==> config.mk <==
export PLATFORM = ihp-sg13g2
export DESIGN_NAME = esm_issue_scheduler
export DESIGN_NICKNAME = d
export VERILOG_FILES = /design/src/rtl/esm_pkg.sv /design/src/rtl/esm_rr_picker.sv /design/src/rtl/esm_issue_scheduler.sv
export SDC_FILE = /design/constraint.sdc
export NUM_CORES = 1
export LEC_CHECK = 0
export BUFFER_PORTS_ARGS = -buffer_cell sg13g2_buf_4
export CAP_MARGIN = 10
export CORE_ASPECT_RATIO = 0.8
export CORE_UTILIZATION = 55
export CTS_CLUSTER_DIAMETER = 40
export CTS_CLUSTER_SIZE = 7
export DETAILED_ROUTE_END_ITERATION = 7
export GPL_TIMING_DRIVEN = 0
export MAX_ROUTING_LAYER = Metal4
export PLACE_DENSITY = 0.74
export SLEW_MARGIN = 20
export SYNTH_ARGS = -nofsm -noshare
export SYNTH_HDL_FRONTEND = slang
export SYNTH_SLANG_ARGS = --single-unit
export TNS_END_PERCENT = 1
==> constraint.sdc <==
create_clock -name clk -period 3 [get_ports clk]
set_input_delay 0 -clock clk [delete_from_list [all_inputs] [get_ports clk]]
set_output_delay 0 -clock clk [all_outputs]
set_load 0.005 [all_outputs]
==> src/rtl/esm_pkg.sv <==
// rtl/esm_pkg.sv - shared sizes and slot types for the ESM issue scheduler
package esm_pkg;
  localparam int unsigned bs_default = 16;
  localparam int unsigned iw_default = $clog2(bs_default);

  typedef logic [0:bs_default-1] slot_vec_t;
  typedef logic [iw_default-1:0] slot_idx_t;
endpackage

==> src/rtl/esm_rr_picker.sv <==
// rtl/esm_rr_picker.sv - first set bit at or after start, wrapping modulo n
module esm_rr_picker #(
  parameter int n = 16,
  parameter int w = $clog2(n)
) (
  input  logic [0:n-1] req,
  input  logic [w-1:0] start,
  output logic         any,
  output logic [w-1:0] index
);

  logic [w-1:0] probe;

  // n is a power of two, so the index adder wraps naturally
  always_comb begin
    any   = 1'b0;
    index = '0;
    probe = '0;
    for (int k = 0; k < n; k++) begin
      probe = start + w'(k);
      if (!any && req[probe]) begin
        any   = 1'b1;
        index = probe;
      end
    end
  end

endmodule

==> src/rtl/esm_issue_scheduler.sv <==
// rtl/esm_issue_scheduler.sv - slot allocation and round-robin issue for the ESM instruction buffer
module esm_issue_scheduler
  import esm_pkg::*;
#(
  parameter int bs = bs_default,
  parameter int IW = $clog2(bs)
) (
  input  logic          clk,
  input  logic          rst,
  input  logic          alloc_req,
  output logic          alloc_gnt,
  output logic [IW-1:0] alloc_index,
  output logic [0:bs-1] valid_entries,
  input  logic [0:bs-1] independent_instr,
  output logic          issue_valid,
  output logic [IW-1:0] issue_index,
  input  logic          issue_ready,
  input  logic          complete_valid,
  input  logic [IW-1:0] complete_index,
  input  logic          flush,
  output logic [IW:0]   count,
  output logic          full,
  output logic          empty,
  output logic          err
);

  localparam logic [IW:0] full_count = (IW+1)'(bs);

  logic [0:bs-1] valid, issued, valid_n, issued_n, cand;
  logic [IW-1:0] rr_ptr, free_idx, sel;
  logic          free_any, cand_any, load, comp_ok;
  logic [IW:0]   count_n;

  esm_rr_picker #(.n(bs), .w(IW)) u_free_pick (
    .req   (~valid),
    .start ('0),
    .any   (free_any),
    .index (free_idx)
  );

  esm_rr_picker #(.n(bs), .w(IW)) u_issue_pick (
    .req   (cand),
    .start (rr_ptr),
    .any   (cand_any),
    .index (sel)
  );

  // valid is still clear for a slot being granted, so it cannot be a candidate yet
  assign cand          = valid & ~issued & independent_instr;
  assign alloc_gnt     = alloc_req & ~full & free_any & ~flush;
  assign alloc_index   = (alloc_req & ~full & free_any) ? free_idx : '0;
  assign valid_entries = valid;
  assign load          = ~issue_valid | issue_ready;

  // the slot still waiting in the issue register has not been handed over yet
  assign comp_ok = complete_valid & valid[complete_index] & issued[complete_index]
                 & ~(issue_valid & (issue_index == complete_index));

  always_comb begin
    valid_n  = valid;
    issued_n = issued;
    if (alloc_gnt) valid_n[alloc_index] = 1'b1;
    if (comp_ok) begin
      valid_n[complete_index]  = 1'b0;
      issued_n[complete_index] = 1'b0;
    end
    if (load && cand_any) issued_n[sel] = 1'b1;
    count_n = count + (IW+1)'(alloc_gnt) - (IW+1)'(comp_ok);
  end

  always_ff @(posedge clk or posedge rst) begin
    if (rst) begin
      valid       <= '0;
      issued      <= '0;
      rr_ptr      <= '0;
      issue_valid <= 1'b0;
      issue_index <= '0;
      err         <= 1'b0;
      count       <= '0;
      full        <= 1'b0;
      empty       <= 1'b1;
    end else if (flush) begin
      valid       <= '0;
      issued      <= '0;
      rr_ptr      <= '0;
      issue_valid <= 1'b0;
      count       <= '0;
      full        <= 1'b0;
      empty       <= 1'b1;
    end else begin
      valid  <= valid_n;
      issued <= issued_n;
      count  <= count_n;
      full   <= (count_n == full_count);
      empty  <= (count_n == '0);
      if (complete_valid && !comp_ok) err <= 1'b1;
      if (load) begin
        issue_valid <= cand_any;
        if (cand_any) begin
          issue_index <= sel;
          rr_ptr      <= sel + 1'b1;
        end
      end
    end
  end

endmodule

### Yosys cells after proc, flatten, opt, wreduce, memory -nomap -nowiden

Cells that the tools add are included.

| word-level totals | value |
|---|---|
| bits in registers | 49 |
| output and inout bits | 34 |
| logic and storage cells | 301 |

| cells by class | value |
|---|---|
| $add $sub $neg | 18 |
| magnitude comparators | 22 |
| equality and inequality tests | 2 |
| muxes and demuxes | 138 |
| bitwise logic cells | 40 |
| reductions and logical operators | 72 |

Operators by type and width:

| kind | count |
|---|---|
| 4-bit two-way mux | 28 |
| 16-bit two-way mux | 6 |
| 5-bit greater-or-equal comparator (second input constant) | 19 |
| 4-bit inverter with 5-bit output | 19 |
| 1-bit two-way mux | 76 |
| 1-bit binary-select mux with 4-bit select | 18 |
| 16-bit bitwise AND | 4 |
| 16-bit inverter | 3 |
| 1-bit logical AND | 35 |
| 4-bit adder (second input constant) | 8 |
| 16-bit bitwise OR | 2 |
| 1-bit logical NOT | 31 |
| 4-bit by 3-bit adder with 4-bit output (second input constant) | 4 |
| 5-bit by 1-bit less-than comparator with 1-bit output (second input constant) | 3 |
| 1-bit demux with 4-bit select | 3 |
| 3-bit two-way mux | 4 |
| 4-bit by 1-bit adder with 4-bit output (second input constant) | 2 |
| 4-bit by 2-bit adder with 4-bit output (second input constant) | 2 |
| 1-bit bitwise AND | 7 |
| 5-bit by 1-bit adder with 5-bit output | 1 |
| 5-bit equality test (second input constant) | 1 |
| 5-bit logical NOT | 1 |
| 5-bit two-way mux | 1 |
| 5-bit by 1-bit subtractor with 5-bit output | 1 |
| 7 further kinds | 13 |

### Depth between registers and ports, before layout

Gate-level depths: netlist of run 1.

| logic depth | value |
|---|---|
| depth after elaboration | 60 |
| mapped depth | 20 |

### Hierarchy

Synthesis of run 1 repeated with hierarchy kept, for this count alone.

| unflattened totals | value |
|---|---|
| cells, all modules | 1096 |
| area, all modules | 14579.1 um^2 |

By module, submodules not included:

| module | instances | cells each | area each (um^2) | sequential area each (um^2) |
|---|---|---|---|---|
| esm_rr_picker | 2 | 378 | 4702.2 | 0.0 |
| esm_issue_scheduler | 1 | 340 | 5174.6 | 2400.5 |

### Worst setup path before layout of run 1

No wires, ideal clock.

| timing path | value |
|---|---|
| kind | register -> register |
| from | register rr_ptr[1] |
| to | register rr_ptr[3] |
| setup time | 0.120 ns |
| arrival | 2.227 ns |
| data required time | 2.880 ns |
| setup slack | 0.653 ns |
| cell stages (with the launch flop) | 18 |
| path buffers | 4 |
| period minus slack after synthesis | 2.347 ns |
| cell sequence | dfrbpq_1 > buf_16 > and2_2 > buf_8 > nand2_2 > xnor2_1 > nand3b_1 > and4_1 > buf_2 > and4_1 > buf_4 > and4_1 > a21o_1 > nor2_1 > a221oi_1 > nand3b_1 > nor3_2 > nand3b_1 |

| on the way | value |
|---|---|
| word-level cells in the longest chain between the ends | 54 |

RTL lines:

| element | RTL line | text |
|---|---|---|
| start: declaration | esm_issue_scheduler.sv:30 | `logic [IW-1:0] rr_ptr, free_idx, sel;` |
| start signal: assignment | esm_issue_scheduler.sv:101 | `rr_ptr <= sel + 1'b1;` |
| branches (longest 54 deep; another with 4-bit by 1-bit adder with 4-bit output) | - |  |

Several ways; the timed one is not identified. The select of a mux whose other input is x is not followed.
A chain may end at the register's enable or synchronous reset.

### Worst setup path after layout of run 1

| timing path | value |
|---|---|
| from | register rr_ptr[2] |
| to | register rr_ptr[1] |

Same word-level chain as after synthesis.

==> results of run 1 <==
layout by cell type (no fill, tap or decap), drive strengths merged:
cell	n
mux2	43
nor3	25
nand3b	24
or3	10
a221oi	13
and3	10
nor2b	37
nor4	6
dfrbpq	49
or2	17
a22oi	19
and4	6
xor2	4
nand4	12
o21ai	52
xnor2	18
a21o	13
or4	3
nor2	56
nand2b	25
nand3	31
buf	234
mux4	17
nand2	72
inv	36
and2	27
a21oi	71
flip-flops by register name, summed over array words and instances, names as in the netlist:
name	cells
empty	1
valid_entries	16
full	1
err	1
issue_index	4
rr_ptr	4
issue_valid	1
count	5
issued	16
tightest hold or removal path, stage by stage:
cell	delay, ps
buf_4	60
nand2b_1	70
a21oi_1	60
area by class of cell:
cell class / instances / area (sq um) / share of cell area
clock inverters: 7 / 38.1 / 0.00313
inverters: 29 / 167 / 0.0137
clock buffers: 9 / 212 / 0.0174
multi-input cells: 611 / 6830 / 0.561
flip-flops and latches: 49 / 2400 / 0.197
repair buffers: 145 / 1570 / 0.129
plain buffers: 80 / 960 / 0.0788
synth_stat cells (17+ instances only):
cell type,instances,area share
nand3b_1,24,0.030
nand3_1,31,0.027
a22oi_1,19,0.020
nand2b_1,24,0.021
dfrbpq_1,49,0.23
mux4_1,17,0.063
and2_1,25,0.022
buf_4,26,0.037
buf_2,20,0.018
xnor2_1,18,0.025
nor2b_1,36,0.032
or2_1,17,0.015
nor2_1,50,0.035
a21oi_1,69,0.061
mux2_1,42,0.074
nand2_1,70,0.049
nor3_1,23,0.020
o21ai_1,52,0.046
inv_1,27,0.014
buf_1,27,0.019
metal layers:
metal   wire (um)  vias to the layer above  track usage
Metal5          0                        -            -
Metal4       2100                        0      0.00329
Metal3      14700                      448        0.232
Metal2      12400                     3078        0.294
Metal1          -                     3055            -
repair_timing:
item                       in CTS  in global routing
pin swaps                       6                 24
gates resized for setup        16                 34
setup buffers                  12                 38
setup endpoints to repair      24                 22
cells by family after synthesis:
kind of cell / Yosys count
and+or+nand+nor: 361
DFF: 49
xor gates and xnor gates: 22
buffers and inverters: 109
AOI/OAI and AO/OA: 168
muxes: 60
worst paths after layout:
kind	start	to	slack (ps)	depth (start not counted)
worst max register to register	rr_ptr[2]	rr_ptr[1]	130	22
worst max-delay path	rr_ptr[2]	rr_ptr[1]	130	22
max in group asynchronous	rst	full	2180	5
worst min-delay path	issue_ready	issue_valid	50	3
min in group asynchronous	rst	rr_ptr[1]	240	3
worst min register to register	err	err	300	1
metrics by stage:
stage	setup TNS, ps	power, mW	setup WS, ps
after CTS	0	3.99	1.01
after detailed placement	-10740	3.49	-573
final	0	4.31	128
after global placement	0	3.39	122
after floorplan	0	2.86	653
after global routing	-120	4.54	-34.9
power by group through the flow:
stage,Clock [mW],Sequential (mW),Combinational (mW)
global placement,0,1.15,2.24
CTS,0.410,1.14,2.44
finish,0.406,1.15,2.76
global route,0.435,1.16,2.95
floorplan,0,1.13,1.73
detailed placement,0,1.15,2.34
==> reports/qor.csv, run 1 <==
stage,metric,value,unit
run_status,outcome,"finished, final reports clean",
drt,via_per_inst,7.08,
layout,nNetsFinal,951,
layout,syn_to_final_growth,18.5,%
sta,fanout_violations,0,
worst_setup_path,critPathLaunchType,flop,
clocking,cts_buffer_depth,2,
yosys,synth-compound-area-share,0.164,
placement,post_dp_cell_area,0.0114,sq mm
die,core,0.0178,sq mm
sta,skew,3.33,ps
die,initial_core_util,0.577,
power,seq_power_share,0.266,
yosys,syn_area_per_cell,13.4,sq um
grt,gr-usage-all-layers,0.182,
yosys,synth_seq_cells,49,
worst_setup_path,worstSetupPathType,flop to flop,
placement,dp_hpwl,23100,um
clocking,cts-root-buf,buf_8,
power,intPower,2.59,mW
sta,maxSlewHeadroom,0.815,
sta,timing.hold.ws,54.9,ps
placement,place.gp.congestion,0.706,
grt,grt.overflow.total,0,
worst_setup_path,crit_arrival,2920,ps
yosys,synth_mux_area_frac,0.139,
layout,nFillCells,930,
layout,drive_gt1_frac,0.197,
clocking,clock_latency,180,ps
power,switching_share,0.400,
clocking,htree_levels,3,
worst_setup_path,max_stage_delay,210,ps
yosys,synth_comb_area_leader,simple AND/OR/NAND/NOR gates,
yosys,syn_area,0.0103,sq mm
yosys,synth_xor_xnor_area_share,0.0311,
placement,post-place-cells,864,
drt,first_pass_iters,5,
layout,instances_no_fill,930,
worst_setup_path,path_cells,buf_4 -> buf_4 -> buf_8 -> buf_4 -> buf_4 -> buf_4 -> buf_8 -> buf_8 -> mux4_1 -> and3_1 -> and4_1 -> buf_4 -> and4_1 -> a21o_1 -> buf_1 -> inv_1 -> a221oi_1 -> buf_2 -> buf_1 -> or3_1 -> nand3b_1 -> a21oi_1,
drt,ant_nets,0,
worst_setup_path,path_buf_inv,13,
yosys,yosysUniqueCellTypes,42,
sta,post-route-period-util,0.957,
power,combPwrFrac,0.640,
worst_setup_path,cp_max_fo,8,
grt,grt_max_degree,9,
sta,hold_viol,0,
die,taps,0,
sta,min_period,2870,ps
layout,diodes,0,
drt,via_count,6581,
grt,grt_pass1_vias,6292,
sta,fmax,348,MHz
clocking,cts_sinks,49,
yosys,synthFlopType,dfrbpq_1,
worst_setup_path,cp-end-kind,flop,
power,peakVddDrop,0.00824,V
worst_setup_path,crit_family,buffers and inverters,
yosys,ys_seq_area_frac,0.233,
drt,first_iter_violations,721,
power,power_leakage,428,nW
die,die_w,188,um
die,die-area,0.0296,sq mm
power,power.density,354,mW/mm^2
job,maxCapViolCount,0,
grt,antenna_found_initial,0,
min_path,hp-class,input port to flop,
die,row_count,31,
clocking,clkTransAtPathRegs,30,ps
sta,final_max_slew_viol_count,0,
yosys,yosysWarnings,1,
drt,drc_errors,0,
drt,totalWireLength,29300,um
drt,wl_per_cell,31.5,um
clocking,cts_buffers,9,
worst_setup_path,cpMostUsedCell,buf_4,
yosys,synth_nets,795,
power,clockPowerShare,0.094,
yosys,synthCells,769,
power,switching_power,1.73,mW
layout,design_area,0.0122,sq mm
worst_setup_path,critPathSlowestCell,dfrbpq_1,
sta,worst_pin_slew,464,ps
grt,grt_pass1_wl,44000,um
layout,fin_util,0.683,
clocking,cts_tree,done,
sta,setup_viol,0,
worst_setup_path,required,3050,ps
clocking,hold_buffers,0,
die,die_h,157,um
yosys,yosys.area_share.simple,0.325,
die,ios,60,
placement,io_buffer_count,55,
No activity file was read; power rests on OpenSTA's default activity.
==> run 2, diff against run 1 <==
--- a/config.mk
+++ b/config.mk
@@ -8,13 +8,14 @@
 export BUFFER_PORTS_ARGS = -buffer_cell sg13g2_buf_4
 export CAP_MARGIN = 10
 export CORE_ASPECT_RATIO = 0.8
-export CORE_UTILIZATION = 55
+export CORE_UTILIZATION = 44
 export CTS_CLUSTER_DIAMETER = 40
 export CTS_CLUSTER_SIZE = 7
 export DETAILED_ROUTE_END_ITERATION = 7
 export GPL_TIMING_DRIVEN = 0
 export MAX_ROUTING_LAYER = Metal4
-export PLACE_DENSITY = 0.74
+export PLACE_DENSITY = 0.61
+export SETUP_SLACK_MARGIN = 0.1
 export SLEW_MARGIN = 20
 export SYNTH_ARGS = -nofsm -noshare
 export SYNTH_HDL_FRONTEND = slang
==> run 2 against run 1 <==
Against the previous run:
- clock power about the same
- first-iteration DRC count decreased by 24%
- wire length up 3.8%
- combinational power up 3%
- clock skew shrank 0.99 ps
- via count fell by 1.0%
- cell count increased by 0.86%
- sequential share of layout area is 0.33 points lower
- utilization is 13 points lower
- die area up 20%
- power increased by 2.1%
==> reports/qor.csv, run 2 (synthesis gave the netlist of run 1 again) <==
stage,metric,value,unit,change
sta,final_max_slew_viol_count,0,,unchanged
sta,setup_viol,0,,unchanged
placement,io_buffer_count,55,,unchanged
die,row_count,35,,+13%
grt,gr-usage-all-layers,0.158,,-0.0241
sta,hold_viol,0,,unchanged
drt,totalWireLength,30400,um,+3.8%
clocking,cts_buffer_depth,2,,unchanged
drt,first_pass_iters,5,,unchanged
clocking,hold_buffers,0,,unchanged
worst_setup_path,worstSetupPathType,flop to flop,,
sta,min_period,2820,ps,-55.6 ps
clocking,htree_levels,3,,unchanged
drt,via_per_inst,6.94,,-1.9%
sta,maxSlewHeadroom,0.804,,-0.0103
sta,rsz0062_at_grt,no,,
die,die_w,206,um,+9.6%
worst_setup_path,reg2reg_depth,20,,-9.1%
sta,fanout_violations,0,,unchanged
clocking,cts_sinks,49,,unchanged
placement,place.gp.congestion,0.688,,-2.5%
layout,nFillCells,1317,,+42%
die,core,0.0225,sq mm,+26%
worst_setup_path,cp_max_fo,8,,unchanged
sta,skew,2.34,ps,-0.988 ps
grt,grt_pass1_wl,45700,um,+3.8%
clocking,clock_latency,180,ps,about the same
die,die_h,172,um,+9.2%
clocking,cts_buffers,9,,unchanged
clocking,cts-root-buf,buf_8,,
die,ios,60,,unchanged
drt,wl_per_cell,32.4,um,+2.9%
layout,multi_input_area,0.00686,sq mm,+0.40%
sta,fin_setup_tns,0,ps,unchanged
layout,nNetsFinal,959,,+0.84%
layout,seqCellArea,0.00241,sq mm,about the same
placement,dp_hpwl,24200,um,+4.4%
layout,most-common-layout-cells,"buf_4, buf_1, nand2_1, a21oi_1, o21ai_1",,
worst_setup_path,required,3050,ps,about the same
grt,grt.overflow.total,0,,unchanged
sta,fmax,355,MHz,+2.0%
grt,grt_max_degree,9,,unchanged
job,maxCapViolCount,0,,unchanged
clocking,clkTransAtPathRegs,30,ps,about the same
drt,drc_errors,0,,unchanged
power,power.density,355,mW/mm^2,+0.31%
layout,drive_gt1_frac,0.208,,+0.0111
grt,antenna_found_initial,0,,unchanged
die,initial_core_util,0.456,,-0.121
min_path,hp-class,input port to flop,,
worst_setup_path,critPathLaunchType,flop,,
sta,worst_pin_slew,490,ps,+25.9 ps
power,power_leakage,709,nW,+66%
power,peakVddDrop,0.00578,V,-30%
drt,first_iter_violations,550,,-24%
min_path,whs_path_depth,3,,unchanged
run_status,outcome,"finished, final reports clean",,
layout,layout_commonest_cell,buf_4,,
die,die-area,0.0354,sq mm,+20%
layout,syn_to_final_growth,20.6,%,
power,total_power,4.40,mW,+2.1%
worst_setup_path,cp-end-kind,flop,,
drt,via_count,6512,,-1.0%
layout,diodes,0,,unchanged
drt,ant_nets,0,,unchanged
grt,grt_pass1_vias,6544,,+4.0%
die,taps,0,,unchanged
sta,post-route-period-util,0.939,,-0.0185
clocking,cts_tree,done,,
worst_setup_path,crit_arrival,2870,ps,-50 ps
run 2: final timing paths:
kind,slack [ps],startpoint,to
worst min-delay path,60,issue_ready,issue_valid
worst max register to register,180,rr_ptr[0],issued[13]
worst min register to register,290,err,err
worst max-delay path,180,rr_ptr[0],issued[13]
max in group asynchronous,2370,rst,full
min in group asynchronous,350,rst,issued[12]
run 2: metrics by stage:
step	hold slack (ps)	instance area, sq um	cells	utilization	setup slack, ps
after floorplan	66.9	10300	769	-	653
after global placement	233	11100	824	0.492	121
after detailed placement	236	11400	865	0.505	-603
after CTS	47.0	11900	903	0.529	113
after global routing	49.9	12400	938	0.550	66.1
final	55.5	12400	938	0.550	183
run 2: per-layer routing:
layer	track usage	up-vias	wire length, um
Metal5	-	-	0
Metal4	0.00193	0	1590
Metal3	0.210	347	15600
Metal2	0.246	3087	13200
Metal1	-	3078	-
run 2: critical path: stages, from the launching register on:
cell and delay (ps):
dfrbpq_2 220, buf_8 90, buf_4 120, buf_2 110, buf_2 140, nor2b_2 100, a21o_1 140, a22oi_1 90
nand3_1 180, and3_1 160, and4_1 100, buf_4 80, a22oi_1 150, buf_1 120, nand2_1 80, nor2_2 90
a221oi_1 100, buf_2 120, nor2_2 160, nand4_1 260, nand2_1 80
run 2: final cells by class:
type                            instances  area share
Clock buffer                            9      0.0171
Inverter                               29      0.0138
Clock inverter                          7     0.00307
Timing Repair Buffer                  153       0.141
Buffer                                 80      0.0776
Multi-Input combinational cell        611       0.553
Sequential cell                        49       0.194
run 2: repair_timing:
item / in CTS / in global routing
resized for setup: 30 / 45
hold endpoints to repair: 0 / 0
setup buffers: 22 / 35
endpoints found under the setup margin: 24 / 24
pin swaps: 15 / 32
run 2: power by group:
part / switching, mW / internal [mW]
clock network: 0.178 / 0.228
registers: 0.0703 / 1.08
logic: 1.49 / 1.35
total: 1.74 / 2.66
==> run 3, diff against run 2 <==
--- a/config.mk
+++ b/config.mk
@@ -14,7 +14,7 @@
 export DETAILED_ROUTE_END_ITERATION = 7
 export GPL_TIMING_DRIVEN = 0
 export MAX_ROUTING_LAYER = Metal4
-export PLACE_DENSITY = 0.61
+export PLACE_DENSITY = 0.73
 export SETUP_SLACK_MARGIN = 0.1
 export SLEW_MARGIN = 20
 export SYNTH_ARGS = -nofsm -noshare
==> constraint.sdc (replaced) <==
create_clock -name clk -period 3 [get_ports clk]
set_input_delay 0 -clock clk [delete_from_list [all_inputs] [get_ports clk]]
set_output_delay 0 -clock clk [all_outputs]
set_load 0.1 [all_outputs]
==> run 3 against run 2 <==
Against the previous run:
- global-route usage down 0.57 points
- sequential power about the same
- via count down 3.3%
- utilization down 0.43 points
- die area unchanged
- cell count down 0.53%
- setup slack worse by 36 ps
- critical path type unchanged
==> reports/qor.csv, run 3 (synthesis gave the netlist of run 1 again) <==
stage,metric,value,unit,change
worst_setup_path,cpMostUsedCell,buf_8,,
power,power_leakage,714,nW,+0.66%
power,combPwrFrac,0.652,,+0.005
sta,min_period,2850,ps,+35.8 ps
die,ios,60,,unchanged
grt,grt.overflow.total,0,,unchanged
sta,worst_pin_slew,493,ps,+2.84 ps
drt,totalWireLength,29300,um,-3.5%
clocking,cts_buffer_depth,2,,unchanged
clocking,clkTransAtPathRegs,30,ps,about the same
die,taps,0,,unchanged
worst_setup_path,path_cells,buf_16 -> buf_8 -> buf_8 -> buf_8 -> buf_4 -> or3_1 -> o21ai_1 -> a21o_1 -> nand3_1 -> and3_1 -> and4_1 -> buf_4 -> a22oi_1 -> buf_2 -> and4_1 -> o21ai_1 -> buf_1 -> nand2_1 -> nand3b_1 -> buf_2 -> or4_1 -> a21oi_1,,
worst_setup_path,rr_endpoint,issued[3],,
layout,syn_to_final_growth,19.6,%,
layout,drive_gt1_frac,0.209,,+0.00111
die,initial_core_util,0.456,,unchanged
clocking,cts_tree,done,,
power,seq_power_share,0.257,,-0.004
layout,fin_util,0.546,,-0.00427
worst_setup_path,path_buf_inv,9,,+2
clocking,clock_latency,180,ps,about the same
drt,first_pass_iters,5,,unchanged
layout,nFillCells,1310,,-0.53%
grt,gr-usage-all-layers,0.153,,-0.00566
power,intPower,2.61,mW,-2.0%
drt,via_per_inst,6.75,,-2.8%
job,maxCapViolCount,0,,unchanged
worst_setup_path,max_stage_delay,210,ps,-50 ps
worst_setup_path,worstSetupPathType,flop to flop,,
layout,layout_commonest_cell,buf_4,,
sta,post-route-period-util,0.951,,+0.0119
worst_setup_path,critPathLaunchType,flop,,
die,row_count,35,,unchanged
power,switching_power,1.86,mW,+6.5%
layout,nNetsFinal,954,,-0.52%
layout,instances_no_fill,933,,-0.53%
die,core,0.0225,sq mm,unchanged
worst_setup_path,ff2ff_setup_slack,150,ps,-40 ps
worst_setup_path,crit_family,simple AND/OR/NAND/NOR gates,,
power,power.density,363,mW/mm^2,+2.2%
sta,hold_viol,0,,unchanged
layout,diodes,0,,unchanged
run_status,outcome,"finished, final reports clean",,
drt,first_iter_violations,583,,+6.0%
placement,place.gp.congestion,0.681,,-1.0%
clocking,hold_buffers,0,,unchanged
power,total_power,4.46,mW,+1.4%
placement,dp_hpwl,23200,um,-3.8%
sta,final_max_slew_viol_count,0,,unchanged
drt,via_count,6294,,-3.3%
clocking,cts_sinks,49,,unchanged
sta,setup_viol,0,,unchanged
min_path,holdPathEnd,issue_valid,,
sta,maxSlewHeadroom,0.803,,-0.00113
sta,fmax,351,MHz,-1.3%
sta,fanout_violations,0,,unchanged
power,peakVddDrop,0.00992,V,+72%
die,die_h,172,um,unchanged
sta,skew,4.07,ps,+1.73 ps
layout,seqCellArea,0.00241,sq mm,unchanged
min_path,whs_path_depth,3,,unchanged
drt,ant_nets,0,,unchanged
sta,timing.hold.ws,51.2,ps,-4.27 ps
clocking,cts-root-buf,buf_8,,
worst_setup_path,reg2reg_depth,22,,+10%
worst_setup_path,critPathSlowestCell,or4_1,,
worst_setup_path,cp-end-kind,flop,,
grt,grt_max_degree,9,,unchanged
drt,wl_per_cell,31.4,um,-2.9%
layout,most-common-layout-cells,"buf_4, buf_1, a21oi_1, nand2_1, o21ai_1",,
min_path,hp-start,issue_ready,,
sta,rsz0062_at_grt,yes,,
clocking,cts_buffers,9,,unchanged
min_path,hp-class,input port to flop,,
die,die_w,206,um,unchanged
worst_setup_path,required,3050,ps,about the same
layout,multi_input_area,0.00686,sq mm,about the same
power,switching_share,0.416,,+0.0199
die,die-area,0.0354,sq mm,unchanged
drt,drc_errors,0,,unchanged
grt,grt_pass1_vias,6428,,-1.8%
grt,antenna_found_initial,0,,unchanged
grt,grt_pass1_wl,44200,um,-3.3%
power,clockPowerShare,0.091,,about the same
placement,post-place-cells,864,,-0.12%
worst_setup_path,r2r-start,rr_ptr[1],,
worst_setup_path,crit_arrival,2900,ps,+30 ps
placement,io_buffer_count,55,,unchanged
worst_setup_path,cp_max_fo,8,,unchanged
placement,post_dp_cell_area,0.0114,sq mm,about the same
clocking,htree_levels,3,,unchanged
layout,design_area,0.0123,sq mm,-0.78%
run 3: cell types whose count changed in the layout (fill, tap and decap cells not counted), sizes merged:
cell  delta
buf      -5
run 3: routing by layer:
layer   part of all wire  track usage  wire [um]
Metal4             0.049      0.00154       1430
Metal5                 0            -          0
Metal2              0.42        0.225      12300
Metal3              0.53        0.213      15600
run 3: layout make-up:
class,count,share of cell area
plain buffers,80,0.0770
clock buffers,9,0.0173
clock inverters,7,0.00310
inverters,29,0.0134
multi-input cells,611,0.558
repair buffers,148,0.136
flip-flops and latches,49,0.196
run 3: how the worst max path moves through the flow:
stage	from	to	slack, ps	cells after the start
final	rr_ptr[1]	issued[3]	150	22
after detailed placement	rr_ptr[1]	issued[12]	-430	21
after floorplan	valid_entries[15]	issued[7]	310	19
after global placement	rr_ptr[1]	issued[12]	100	18
after global routing	rr_ptr[3]	issued[7]	8	20
after CTS	rr_ptr[1]	issued[3]	90	19
run 3: per-stage QoR:
| stage | setup TNS, ps | setup WS (ps) |
|---|---|---|
| final | 0 | 147 |
| after global routing | 0 | 8.30 |
| after CTS | 0 | 93.6 |
| after detailed placement | -7320 | -435 |
| after global placement | 0 | 97.6 |
| after floorplan | 0 | 313 |
run 3: worst reg2reg max path, stage delays in order, from the launching register on:
cell      delay (ps)
dfrbpq_2         190
buf_16            80
buf_8             80
buf_8             90
buf_8             80
buf_4            100
or3_1            200
o21ai_1          110
a21o_1           110
nand3_1          180
and3_1           160
and4_1           100
buf_4             90
a22oi_1          170
buf_2            140
and4_1           160
o21ai_1           70
buf_1             80
nand2_1           30
nand3b_1         100
buf_2            130
or4_1            210
a21oi_1           70
run 3: timing repair:
item,CTS,global route
pin swaps,12,31
endpoints found under the hold margin,0,0
setup endpoints to repair,24,24
gates resized for setup,19,51
setup buffers,16,37
gates cloned,0,0
run 3: power by group through the flow:
stage	logic (mW)	registers, mW	clock network (mW)
4_1_cts	2.59	1.14	0.408
2_1_floorplan	1.74	1.25	0
3_5_place_dp	2.48	1.15	0
5_1_grt	3.09	1.16	0.437
6_report	2.91	1.15	0.408
3_3_place_gp	2.40	1.15	0
